## src/rtl/uart_rx_8n1_if.sv

```systemverilog
// Pin-side and byte-side signals of the 8N1 UART receiver.
// slave = receiver view, master = driver/consumer view.
interface uart_rx_8n1_if;
    logic       rx;
    logic       cts;
    logic       rts;
    logic [7:0] data_read;
    logic       valid_byte;
    logic       rx_error;

    modport slave (
        input  rx,
        output cts,
        output rts,
        output data_read,
        output valid_byte,
        output rx_error
    );

    modport master (
        output rx,
        input  cts,
        input  rts,
        input  data_read,
        input  valid_byte,
        input  rx_error
    );
endinterface

```

## src/rtl/uart_rx_8n1.sv

```systemverilog
// Oversampling 8N1 UART receiver with active-low RTS/CTS outputs.
// Define UART_RX_PARITY_EN to add an even-parity bit (8E1 frames).
module uart_rx_8n1 #(
    parameter int CLK_FREQ = 12_000_000,
    parameter int BAUD     = 115200
) (
    input  logic         clk,
    input  logic         reset,
    uart_rx_8n1_if.slave bus
);
    localparam int CLKS_PER_BIT = CLK_FREQ / BAUD;
    localparam int HALF_BIT     = CLKS_PER_BIT / 2;
    localparam int CW           = $clog2(CLKS_PER_BIT + 1);

    localparam logic [CW-1:0] CNT_BIT  = CW'(CLKS_PER_BIT - 1);
    localparam logic [CW-1:0] CNT_HALF = CW'(HALF_BIT - 1);

    localparam logic [2:0] S_IDLE   = 3'd0;
    localparam logic [2:0] S_START  = 3'd1;
    localparam logic [2:0] S_DATA   = 3'd2;
`ifdef UART_RX_PARITY_EN
    localparam logic [2:0] S_PARITY = 3'd3;
`endif
    localparam logic [2:0] S_STOP   = 3'd4;
    localparam logic [2:0] S_WAIT   = 3'd5;

    logic          sync_q;
    logic          rx_s_q;
    logic [2:0]    state_q, state_d;
    logic [CW-1:0] cnt_q, cnt_d;
    logic [2:0]    bit_q, bit_d;
    logic [7:0]    shift_q, shift_d;
    logic [7:0]    data_q, data_d;
    logic          valid_q, valid_d;
    logic          err_q, err_d;
    logic          rts_q, rts_d;
    logic          cts_q;
    logic          bad_par;
`ifdef UART_RX_PARITY_EN
    logic          par_q, par_d;
    assign bad_par = par_q;
`else
    assign bad_par = 1'b0;
`endif

    always_comb begin
        state_d = state_q;
        cnt_d   = cnt_q + 1'b1;
        bit_d   = bit_q;
        shift_d = shift_q;
        data_d  = data_q;
        valid_d = 1'b0;
        err_d   = 1'b0;
`ifdef UART_RX_PARITY_EN
        par_d   = par_q;
`endif
        unique case (state_q)
            S_IDLE: begin
                cnt_d = '0;
                bit_d = '0;
`ifdef UART_RX_PARITY_EN
                par_d = 1'b0;
`endif
                // IDLE is only entered with rx_s high, so a low level is a fresh edge
                if (!rx_s_q) state_d = S_START;
            end
            S_START: begin
                if (cnt_q == CNT_HALF) begin
                    cnt_d   = '0;
                    state_d = rx_s_q ? S_IDLE : S_DATA;
                end
            end
            S_DATA: begin
                if (cnt_q == CNT_BIT) begin
                    cnt_d   = '0;
                    shift_d = {rx_s_q, shift_q[7:1]};
                    bit_d   = bit_q + 3'd1;
`ifdef UART_RX_PARITY_EN
                    par_d   = par_q ^ rx_s_q;
                    if (bit_q == 3'd7) state_d = S_PARITY;
`else
                    if (bit_q == 3'd7) state_d = S_STOP;
`endif
                end
            end
`ifdef UART_RX_PARITY_EN
            S_PARITY: begin
                if (cnt_q == CNT_BIT) begin
                    cnt_d   = '0;
                    par_d   = par_q ^ rx_s_q;
                    state_d = S_STOP;
                end
            end
`endif
            S_STOP: begin
                if (cnt_q == CNT_BIT) begin
                    cnt_d = '0;
                    if (rx_s_q && !bad_par) begin
                        data_d  = shift_q;
                        valid_d = 1'b1;
                    end else begin
                        err_d = 1'b1;
                    end
                    state_d = rx_s_q ? S_IDLE : S_WAIT;
                end
            end
            S_WAIT: begin
                cnt_d = '0;
                if (rx_s_q) state_d = S_IDLE;
            end
            default: begin
                cnt_d   = '0;
                state_d = S_IDLE;
            end
        endcase
        rts_d = (state_d != S_IDLE);
    end

    always_ff @(posedge clk or negedge reset) begin
        if (!reset) begin
            sync_q  <= 1'b1;
            rx_s_q  <= 1'b1;
            state_q <= S_IDLE;
            cnt_q   <= '0;
            bit_q   <= '0;
            shift_q <= '0;
            data_q  <= '0;
            valid_q <= 1'b0;
            err_q   <= 1'b0;
            rts_q   <= 1'b1;
            cts_q   <= 1'b1;
`ifdef UART_RX_PARITY_EN
            par_q   <= 1'b0;
`endif
        end else begin
            sync_q  <= bus.rx;
            rx_s_q  <= sync_q;
            state_q <= state_d;
            cnt_q   <= cnt_d;
            bit_q   <= bit_d;
            shift_q <= shift_d;
            data_q  <= data_d;
            valid_q <= valid_d;
            err_q   <= err_d;
            rts_q   <= rts_d;
            cts_q   <= 1'b0;
`ifdef UART_RX_PARITY_EN
            par_q   <= par_d;
`endif
        end
    end

    assign bus.data_read  = data_q;
    assign bus.valid_byte = valid_q;
    assign bus.rx_error   = err_q;
    assign bus.rts        = rts_q;
    assign bus.cts        = cts_q;
endmodule

```

## src/flat_wrapper.sv

```systemverilog
// flat-port wrapper written by rule: the top's interface ports become plain ports
module uart_rx_8n1_flat 
#(
    parameter int CLK_FREQ = 12_000_000,
    parameter int BAUD     = 115200
)
  (clk, reset, bus_rx, bus_cts, bus_rts, bus_data_read, bus_valid_byte, bus_rx_error);
  uart_rx_8n1_if bus_i ();
  input  logic clk;
  input  logic reset;
  input wire logic [$bits(bus_i.rx)-1:0] bus_rx;
  output wire logic [$bits(bus_i.cts)-1:0] bus_cts;
  output wire logic [$bits(bus_i.rts)-1:0] bus_rts;
  output wire logic [$bits(bus_i.data_read)-1:0] bus_data_read;
  output wire logic [$bits(bus_i.valid_byte)-1:0] bus_valid_byte;
  output wire logic [$bits(bus_i.rx_error)-1:0] bus_rx_error;
  assign bus_i.rx = bus_rx;
  assign bus_cts = bus_i.cts;
  assign bus_rts = bus_i.rts;
  assign bus_data_read = bus_i.data_read;
  assign bus_valid_byte = bus_i.valid_byte;
  assign bus_rx_error = bus_i.rx_error;
  uart_rx_8n1 #(.CLK_FREQ(CLK_FREQ), .BAUD(BAUD)) u_core (.clk(clk), .reset(reset), .bus(bus_i));
endmodule
```

## config.mk

```make
export PLATFORM = ihp-sg13g2
export DESIGN_NAME = uart_rx_8n1_flat
export DESIGN_NICKNAME = d
export VERILOG_FILES = /design/src/rtl/uart_rx_8n1_if.sv /design/src/rtl/uart_rx_8n1.sv /design/src/flat_wrapper.sv
export SDC_FILE = /design/constraint.sdc
export NUM_CORES = 1
export LEC_CHECK = 0
export ABC_AREA = 0
export CAP_MARGIN = 40
export CORE_MARGIN = 24
export CORE_UTILIZATION = 40
export CTS_CLUSTER_SIZE = 4
export DETAILED_ROUTE_END_ITERATION = 6
export DONT_BUFFER_PORTS = 1
export PLACE_DENSITY = 0.59
export SYNTH_ARGS = -nofsm -noshare
export SYNTH_HDL_FRONTEND = slang
export SYNTH_SLANG_ARGS = --single-unit
```

## constraint.sdc

```tcl
create_clock -name clk -period 3.1 [get_ports clk]
set_input_delay 0.155 -clock clk [delete_from_list [all_inputs] [get_ports clk]]
set_output_delay 0.155 -clock clk [all_outputs]
set_load 0.1 [all_outputs]
```

==> results of run 1 <==
-- timing repair --
action | in CTS | in global routing
hold buffers | 1 | 0
setup endpoints to repair | 0 | 0
endpoints found under the hold margin | 1 | 0
-- path summary, 6_finish.rpt --
kind / start / to / slack [ns] / cells past startpoint
worst max-delay path: u_core.cnt_q[2] / u_core.bus.data_read[1] / 1.76 / 5
worst min-delay path: reset / u_core.cnt_q[6] / 0.03 / 0
worst max register to register: u_core.cnt_q[2] / u_core.bus.data_read[1] / 1.76 / 5
worst min register to register: u_core.sync_q / u_core.rx_s_q / 0.20 / 0
max in group asynchronous: reset / u_core.bus.data_read[0] / 3.04 / 0
min in group clk: u_core.sync_q / u_core.rx_s_q / 0.20 / 0
-- logic make-up (layout without fill, tap and decap cells) --
logic type / after synthesis / in the layout
mux: 17 / 17
xor+xnor: 6 / 6
flops: 35 / 35
simple gates: 45 / 45
other cells: 1 / 1
compound gates: 19 / 19
buf+inv: 12 / 26
-- cell usage in the layout, fill, tap and decap left out, types with 2 or more instances in the layout --
cell type   n
nand2_1     5
a21o_1      2
nand3_1     4
nand2b_1    4
nor3_2      2
nand4_1     3
mux2_1     17
dfrbpq_1   35
buf_1       2
nand2b_2    2
nor4_1      2
xnor2_1     5
nor3_1      3
a21oi_1     9
and2_1      5
o21ai_1     6
nor2_1     10
buf_4       9
inv_1      14
-- metal layers --
metal   GRT usage, %  wire length (µm)  up-vias
Metal5             0                26        -
Metal4             0                56        3
Metal3         5.678              1814       24
Metal2         9.415              2218      462
Metal1             -                 -      520
-- final cells by class --
type / count / area, µm² / share of cell area, %
Clock buffer: 9 / 130.6 / 4.396
Clock inverter: 5 / 27.22 / 0.9158
Inverter: 9 / 48.99 / 1.648
Multi-Input combinational cell: 87 / 1012 / 34.07
Sequential cell: 35 / 1715 / 57.69
Tie cell: 1 / 7.258 / 0.2442
Timing Repair Buffer: 3 / 30.84 / 1.038
-- worst max-delay path, stage by stage, from the launching register on --
cell      delay (ns)
dfrbpq_1        0.24
nand3b_1        0.15
or3_1           0.24
nor3_2          0.17
buf_1           0.22
mux2_1          0.20
-- per-stage QoR --
stage / instance area, µm² / util (%)
final: 2972 / 44.57
after global routing: 2972 / 44.57
after CTS: 2972 / 44.57
after detailed placement: 2798 / 41.96
after global placement: 2798 / 41.96
after floorplan: 2845 / -
-- sequential cells by signal, indices dropped and copies added, names as in the netlist --
name / flops
u_core.bus.data_read: 8
u_core.shift_q: 8
u_core.cnt_q: 7
u_core.bit_q: 3
u_core.state_q: 3
u_core.bus.cts: 1
u_core.bus.rts: 1
u_core.bus.rx_error: 1
u_core.bus.valid_byte: 1
u_core.rx_s_q: 1
u_core.sync_q: 1
-- power groups by stage --
stage	clock network (µW)	registers, µW	logic, µW
after floorplan	0	708	87.0
after global placement	0	715	98.5
after detailed placement	0	717	103
after CTS	228	710	104
after global routing	247	716	117
final	219	710	103
==> run_results.csv, run 1 <==
group,metric,value,unit
outcome,outcome,"complete, no violations",
synth,synth_top_cells_by_count,"35 x dfrbpq_1, 17 x mux2_1, 10 x nor2_1",
synth,share_of_the_synthesized_netlist_area_taken_by_xor_and_xnor_gates,3.061,%
routing,drc,0,
clocking,cts.sinks,35,
floorplanning,core,6668,µm²
setup_path,criticalPathCategory,"reg2reg",
power,power.net_switching,195.5,µW
floorplanning,well_tap_cell_count,0,
run,reported_max_cap_violation_count,0,
power,share_of_power_burned_in_the_clock_network,21.2,%
synth,post_synthesis_share_of_cell_area_spent_on_and_or_nand_and_nor_gates,15.11,%
power,switching_share,18.95,%
setup_path,critPathRequiredTime,3.20,ns
synth,yosys_warnings,1,
synth,synth_fp_nets,138,
floorplanning,ioPinCount,15,
sta,timing.clock.skew,0.003761,ns
placement,placed_cells,134,
sta,number_of_max_fanout_violations_in_the_final_report,0,
synth,synth_comb_area_leader,"simple AND/OR/NAND/NOR gates",
power,cellInternalPower,836.3,µW
synth,post_synthesis_cell_count,135,
sta,final-max-slew-violation-count,0,
clocking,cts_resized,0,
floorplanning,fp-row-count,21,
sta,fin_ws,1.761,ns
routing,drt_pass1_iterations,4,
clocking,clock_tree.buffer_depth,2,
sta,fin_worst_hold_slack,0.02924,ns
sta,final.min_clock_period,1.339,ns
synth,yosys.cell_count.top_type,"dfrbpq_1",
global_routing,grt_pass1_wl,6753,µm
clocking,cts_max_level,3,
clocking,total_cts_buffers,9,
clocking,post_cts.repair.setup_buffers,0,
power,p_seq_share,68.8,%
sta,final_layout_setup_total_negative_slack,0,ns
clocking,clk_pin_slew,0.04,ns
sta,min_period_over_period,43.20,%
cells_and_area,insertedDiodeCount,0,
power,p_per_area,347.3,nW/µm²
routing,drt-total-wl,4117,µm
floorplanning,initial_cell_density_of_the_core,42.67,%
global_routing,grt.total_usage,3.667,%
power,total_power,1032,µW
placement,place_worst_setup_slack,1.760,ns
global_routing,grt_antenna_before_repair,0,
synth,synthesized_cell_area,2845,µm²
cells_and_area,layout-area-overhead-vs-synth,4.464,%
sta,setup_viol_count_final,0,
synth,synthesis.area_per_instance,21.07,µm²
floorplanning,die_x,132.3,µm
sta,setup_repair_after_global_routing_missed_its_margin,"no",
synth,synth_top_flop_cell,"dfrbpq_1",
setup_path,worst-endpoint-arrival,1.44,ns
sta,timing.max_slew.rel_slack,82.48,%
synth,post-synth-top-area-fraction,60.27,%
setup_path,cp-end-kind,"flip-flop",
synth,synth_top_cell_by_area,"dfrbpq_1",
routing,antenna_violating_nets_post_route,0,
clocking,cts-root-buf,"buf_4",
power,power.ir.vdd_worst,2.256,mV
synth,synth.area.mux_share,10.84,%
synth,netlist-cell-type-count,28,
setup_path,worst_setup_path_start_kind,"flip-flop",
synth,synth_area_leaders,"dfrbpq_1 60%, mux2_1 11%, a21oi_1 2.9%",
placement,hpwlAfterDp,2849,µm
sta,worst-slew-pin-transition,0.4393,ns
routing,avgRoutedWirePerCell,27.63,µm
placement,place.port_buffers,0,
cells_and_area,finalNetCount,149,
power,leakage,0.2425,µW
sta,hold_violations,0,
setup_path,worstPathMaxFanout,7,
floorplanning,design.die.area,17510,µm²
global_routing,global_route.overflow_total,0,
clocking,worst_skew_pair.late_latency,0.23,ns
floorplanning,die_height,132.3,µm
power,comb_power_share,10.0,%
cells_and_area,nFillCells,397,
placement,place_congestion,0.4938,
cells_and_area,layoutNonFillerInstCount,149,
hold_path,min_path_type,"in2async",
synth,synth_seq_cells,35,
clocking,cts_tree,"built",
global_routing,first_global_vias,1052,
routing,route.vias.total,1009,
routing,avgViaCountPerCell,6.772,
routing,first_iter_violations,65,
global_routing,grt_max_degree,36,
synth,compound_cell_area_share_of_the_yosys_netlist,6.568,%
cells_and_area,drive_gt1_share,9.396,%
synth,register_area_share_after_synthesis,60.27,%
sta,fmaxAchievable,746.7,MHz
No activity file was read; power rests on OpenSTA's default activity.
==> run 2, diff against run 1 <==
--- a/config.mk
+++ b/config.mk
@@ -12,7 +12,7 @@
 export CTS_CLUSTER_SIZE = 4
 export DETAILED_ROUTE_END_ITERATION = 6
 export DONT_BUFFER_PORTS = 1
-export PLACE_DENSITY = 0.59
+export PLACE_DENSITY = 0.61
 export SYNTH_ARGS = -nofsm -noshare
 export SYNTH_HDL_FRONTEND = slang
 export SYNTH_SLANG_ARGS = --single-unit
==> constraint.sdc (replaced) <==
create_clock -name clk -period 1.15 [get_ports clk]
set_input_delay 0.0575 -clock clk [delete_from_list [all_inputs] [get_ports clk]]
set_output_delay 0.0575 -clock clk [all_outputs]
set_load 0.1 [all_outputs]
==> run 2 against run 1 <==
The run now ends with fanout limit unresolved. Sequential share of layout area decreased by 3.5 points. Via count increased by 2.5%. Total power increased to 2.7 times the previous value.
==> run_results.csv, run 2 (same netlist as run 1, synthesis figures left out) <==
group,metric,value,unit
cells_and_area,post-route-cell-area,3168,µm²
routing,drt-total-wl,4354,µm
outcome,outcome,"complete, but fails checks",
setup_path,critPathCapture,"u_core.bus.data_read[4]",
sta,final-max-slew-violation-count,0,
routing,avgRoutedWirePerCell,26.07,µm
global_routing,global_route.overflow_total,0,
floorplanning,design.die.area,17510,µm²
floorplanning,fp-row-count,21,
floorplanning,well_tap_cell_count,0,
power,comb_power_share,12.2,%
floorplanning,core,6668,µm²
setup_path,worst_setup_path_start_kind,"flip-flop",
power,power.ir.vdd_worst,5.284,mV
cells_and_area,mostFrequentLayoutCells,"34 x dfrbpq_1, 17 x mux2_1, 16 x buf_1",
routing,drc,0,
placement,place_area,2938,µm²
clocking,worst_skew_pair.late_latency,0.22,ns
global_routing,grt_max_degree,36,
clocking,cts-root-buf,"buf_4",
sta,setup_viol_count_final,0,
run,reported_max_cap_violation_count,0,
clocking,clk_pin_slew,0.04,ns
placement,placed_cells,151,
sta,fmaxAchievable,946.8,MHz
sta,hold_violations,0,
placement,place_congestion,0.4989,
setup_path,critPathRequiredTime,1.26,ns
routing,first_iter_violations,52,
clocking,cts_tree,"built",
cells_and_area,nFillCells,387,
global_routing,grt_pass1_wl,6976,µm
setup_path,critical_path.startpoint,"u_core.cnt_q[1]",
global_routing,grt.total_usage,3.695,%
routing,route.vias.total,1034,
setup_path,timing.reg2reg.setup_slack,0.09,ns
power,leakage,0.2347,µW
power,p_per_area,891.5,nW/µm²
cells_and_area,finalNetCount,167,
sta,timing.max_slew.rel_slack,82.88,%
placement,hpwlAfterDp,3030,µm
setup_path,worst_r2r_path_depth,5,
cells_and_area,layoutNonFillerInstCount,167,
sta,number_of_max_fanout_violations_in_the_final_report,1,
setup_path,r2r-end,"u_core.bus.data_read[4]",
setup_path,cp-end-kind,"flip-flop",
power,share_of_power_burned_in_the_clock_network,20.8,%
setup_path,reg2reg_from,"u_core.cnt_q[1]",
cells_and_area,drive_gt1_share,11.38,%
sta,setup_repair_after_global_routing_missed_its_margin,"no",
cells_and_area,layout.cells.most_common,"dfrbpq_1",
cells_and_area,finalCoreUtilization,47.51,%
routing,drt_pass1_iterations,4,
global_routing,grt_antenna_before_repair,0,
clocking,cts.sinks,35,
floorplanning,die_height,132.3,µm
setup_path,worstPathMaxFanout,4,
power,switching_share,19.42,%
global_routing,first_global_vias,1109,
power,p_seq_share,67.0,%
sta,worst-slew-pin-transition,0.4293,ns
floorplanning,die_x,132.3,µm
clocking,total_cts_buffers,9,
cells_and_area,insertedDiodeCount,0,
clocking,post_cts.repair.setup_buffers,0,
placement,place.port_buffers,0,
clocking,cts_max_level,3,
cells_and_area,layout-area-overhead-vs-synth,11.35,%
sta,final.min_clock_period,1.056,ns
routing,antenna_violating_nets_post_route,0,
routing,avgViaCountPerCell,6.192,
floorplanning,initial_cell_density_of_the_core,42.67,%
setup_path,criticalPathCategory,"reg2reg",
sta,timing.clock.skew,0.005177,ns
clocking,clock_tree.buffer_depth,2,
outcome,failed_checks,"fanout limit",
power,total_power,2824,µW
sta,final_layout_setup_total_negative_slack,0,ns
sta,min_period_over_period,91.84,%
setup_path,worst-endpoint-arrival,1.16,ns
floorplanning,ioPinCount,15,
power,cellInternalPower,2275,µW
power,power.net_switching,548.6,µW
hold_path,min_path_type,"in2async",
[run 2: area by class of cell]
cell class                      count  area, µm²  share of cell area [%]
Sequential cell                    35       1716                   54.18
Multi-Input combinational cell     87       1012                   31.96
Timing Repair Buffer               21      225.0                   7.102
Clock buffer                        9      130.6                   4.124
Inverter                            9      48.99                   1.546
Clock inverter                      5      27.22                  0.8591
Tie cell                            1      7.258                  0.2291
[run 2: through the flow]
stage | hold WS [ns] | worst slack [ns]
finish | 0.03858 | 0.09378
detailed placement | 0.1115 | 0.04275
floorplan | 0.1083 | 0.1143
global placement | 0.1095 | 0.08693
global route | 0.01946 | 0.02124
CTS | -0.06110 | 0.03689
[run 2: worst min-delay path by stage]
stage | to | startpoint | cells past startpoint
final | u_core.rx_s_q | reset | 1
after detailed placement | u_core.sync_q | bus_rx | 1
after global placement | u_core.sync_q | bus_rx | 1
after CTS | u_core.state_q[1] | reset | 0
after floorplan | u_core.sync_q | bus_rx | 1
after global routing | u_core.state_q[2] | reset | 1
[run 2: critical path, stage by stage (launching register included)]
cell,delay (ns)
dfrbpq_1,0.23
nand2_2,0.11
or3_1,0.19
nor3_2,0.11
buf_2,0.13
mux2_1,0.17
[run 2: per-layer routing]
| metal | wire, µm | part of all wire (%) | global-route usage, % |
|---|---|---|---|
| Metal4 | 52 | 1.2 | 0 |
| Metal3 | 1972 | 45 | 6.122 |
| Metal5 | 0 | 0 | 0 |
| Metal2 | 2330 | 54 | 8.969 |
[run 2: power by group through the flow]
stage / clock network [µW] / logic [µW] / registers (µW)
floorplan: 0 / 234 / 1910
global placement: 0 / 300 / 1910
detailed placement: 0 / 309 / 1910
CTS: 603 / 319 / 1890
global route: 657 / 375 / 1900
finish: 587 / 344 / 1890
[run 2: timing repair]
item | 4_1_cts | 5_1_grt
hold buffers | 1 | 1
gates resized for setup | 0 | 4
setup endpoints to repair | 0 | 8
hold endpoints to repair | 36 | 35
==> run 3, diff against run 2 <==
--- a/config.mk
+++ b/config.mk
@@ -7,12 +7,10 @@
 export LEC_CHECK = 0
 export ABC_AREA = 0
 export CAP_MARGIN = 40
-export CORE_MARGIN = 24
 export CORE_UTILIZATION = 40
 export CTS_CLUSTER_SIZE = 4
 export DETAILED_ROUTE_END_ITERATION = 6
 export DONT_BUFFER_PORTS = 1
-export PLACE_DENSITY = 0.61
 export SYNTH_ARGS = -nofsm -noshare
 export SYNTH_HDL_FRONTEND = slang
 export SYNTH_SLANG_ARGS = --single-unit
==> run 3 against run 2 <==
The flow still finishes with violations (fanout limit). Count of clock-buffer cells in the layout did not move. Non-clock buffer count fell by 1. Clock skew fell by 0.0014 ns. Critical endpoint is now u_core.bus.data_read[5].
==> run_results.csv, run 3 (same netlist as run 1, synthesis figures left out) <==
group,metric,value,unit
outcome,outcome,"complete, but fails checks",
outcome,failed_checks,"fanout limit",
placement,place_area,2947,µm²
routing,drc,0,
power,leakage,0.2332,µW
floorplanning,core,6668,µm²
clocking,clock_tree.buffer_depth,2,
routing,drt_pass1_iterations,4,
sta,number_of_max_fanout_violations_in_the_final_report,1,
placement,hpwlAfterDp,2845,µm
sta,min_period_over_period,94.27,%
cells_and_area,finalNetCount,166,
cells_and_area,layout-area-overhead-vs-synth,11.29,%
cells_and_area,post-route-cell-area,3166,µm²
clocking,cts.sinks,35,
placement,place.port_buffers,0,
global_routing,first_global_vias,1108,
setup_path,criticalPathCategory,"reg2reg",
global_routing,grt_pass1_wl,6717,µm
routing,avgViaCountPerCell,6.247,
setup_path,worstPathCellList,"nand3b_1 -> or3_1 -> nor3_2 -> buf_8 -> mux2_1",
routing,route.vias.total,1037,
sta,final-max-slew-violation-count,0,
global_routing,grt.total_usage,4.443,%
power,p_per_area,887.6,nW/µm²
clocking,cts_tree,"built",
setup_path,worst_setup_path_start_kind,"flip-flop",
setup_path,worst-endpoint-arrival,1.18,ns
setup_path,cp-end-kind,"flip-flop",
sta,hold_violations,0,
clocking,total_cts_buffers,9,
placement,placed_cells,150,
sta,worst-slew-pin-transition,0.4273,ns
floorplanning,ioPinCount,15,
clocking,worst_skew_pair.late_latency,0.22,ns
routing,avgRoutedWirePerCell,24.18,µm
floorplanning,die_x,119.3,µm
power,total_power,2810,µW
floorplanning,initial_cell_density_of_the_core,42.67,%
placement,place_congestion,0.4506,
setup_path,critical_path_s_slowest_cell,"dfrbpq_1",
floorplanning,design.die.area,14240,µm²
global_routing,global_route.overflow_total,0,
routing,first_iter_violations,66,
cells_and_area,layoutNonFillerInstCount,166,
sta,final.min_clock_period,1.084,ns
setup_path,cp_slowest_stage_delay,0.22,ns
cells_and_area,insertedDiodeCount,0,
sta,fmaxAchievable,922.4,MHz
clocking,cts_max_level,3,
clocking,cts-root-buf,"buf_4",
run,reported_max_cap_violation_count,0,
power,power.ir.vdd_worst,4.781,mV
floorplanning,fp-row-count,21,
clocking,post_cts.repair.setup_buffers,0,
cells_and_area,drive_gt1_share,10.24,%
sta,setup_viol_count_final,0,
routing,drt-total-wl,4014,µm
setup_path,worstPathMaxFanout,8,
sta,fin_worst_hold_slack,0.04063,ns
cells_and_area,layout.cells.most_common,"dfrbpq_1",
floorplanning,well_tap_cell_count,0,
floorplanning,die_height,119.3,µm
sta,timing.max_slew.rel_slack,82.96,%
global_routing,grt_antenna_before_repair,0,
clocking,clk_pin_slew,0.04,ns
routing,antenna_violating_nets_post_route,0,
global_routing,grt_max_degree,36,
setup_path,critPathRequiredTime,1.25,ns
sta,timing.clock.skew,0.003800,ns
cells_and_area,mostFrequentLayoutCells,"35 x dfrbpq_1, 17 x mux2_1, 16 x buf_1",
sta,final_layout_setup_total_negative_slack,0,ns
hold_path,min_path_type,"in2async",
sta,setup_repair_after_global_routing_missed_its_margin,"no",
-- run 3: timing repair --
action,in CTS,in global routing
resized for setup,0,0
hold buffers,1,1
endpoints found under the hold margin,36,35
-- run 3: cell type report --
class                   count  area (µm²)
clock buffers               9       130.6
tie cells                   1       7.258
clock inverters             5       27.22
inverters                   9       48.99
fillers                   395        3502
repair buffers             20       225.0
flip-flops and latches     35        1715
multi-input cells          87        1012
-- run 3: stage by stage --
stage	setup WS (ns)	util (%)
after global placement	0.1228	44.19
after global routing	0.006147	47.48
final	0.06593	47.48
after floorplan	0.1143	-
after detailed placement	0.06795	44.19
after CTS	0.06079	46.80
-- run 3: final timing paths --
check / depth (start not counted) / end / startpoint / slack, ns
setup / recovery: 5 / u_core.bus.data_read[5] / u_core.cnt_q[6] / 0.07
hold / removal: 1 / u_core.bit_q[1] / reset / 0.04
setup reg to reg: 5 / u_core.bus.data_read[5] / u_core.cnt_q[6] / 0.07
hold reg to reg: 0 / u_core.rx_s_q / u_core.sync_q / 0.20
max in group asynchronous: 1 / u_core.bus.data_read[4] / reset / 1.08
min in group clk: 0 / u_core.rx_s_q / u_core.sync_q / 0.20
-- run 3: layer usage --
layer	share of wire, %	GRT usage (%)	wire length (µm)	up-vias
Metal2	52	10.85	2097	469
Metal3	46	7.319	1837	18
Metal1	-	-	-	550
Metal5	0	0	0	-
Metal4	1.9	0	78	0
-- run 3: critical path: cells and delay by family (launching register included) --
kind                   cells  cell delay, ns
buffers and inverters      1            0.12
DFF                        1            0.22
muxes                      1            0.16
and+or+nand+nor            3            0.46
-- run 3: power breakdown --
group          internal [µW]  switching, µW  total, µW
registers               1820           65.8       1890
logic                    151            188        338
clock network            299            284        583
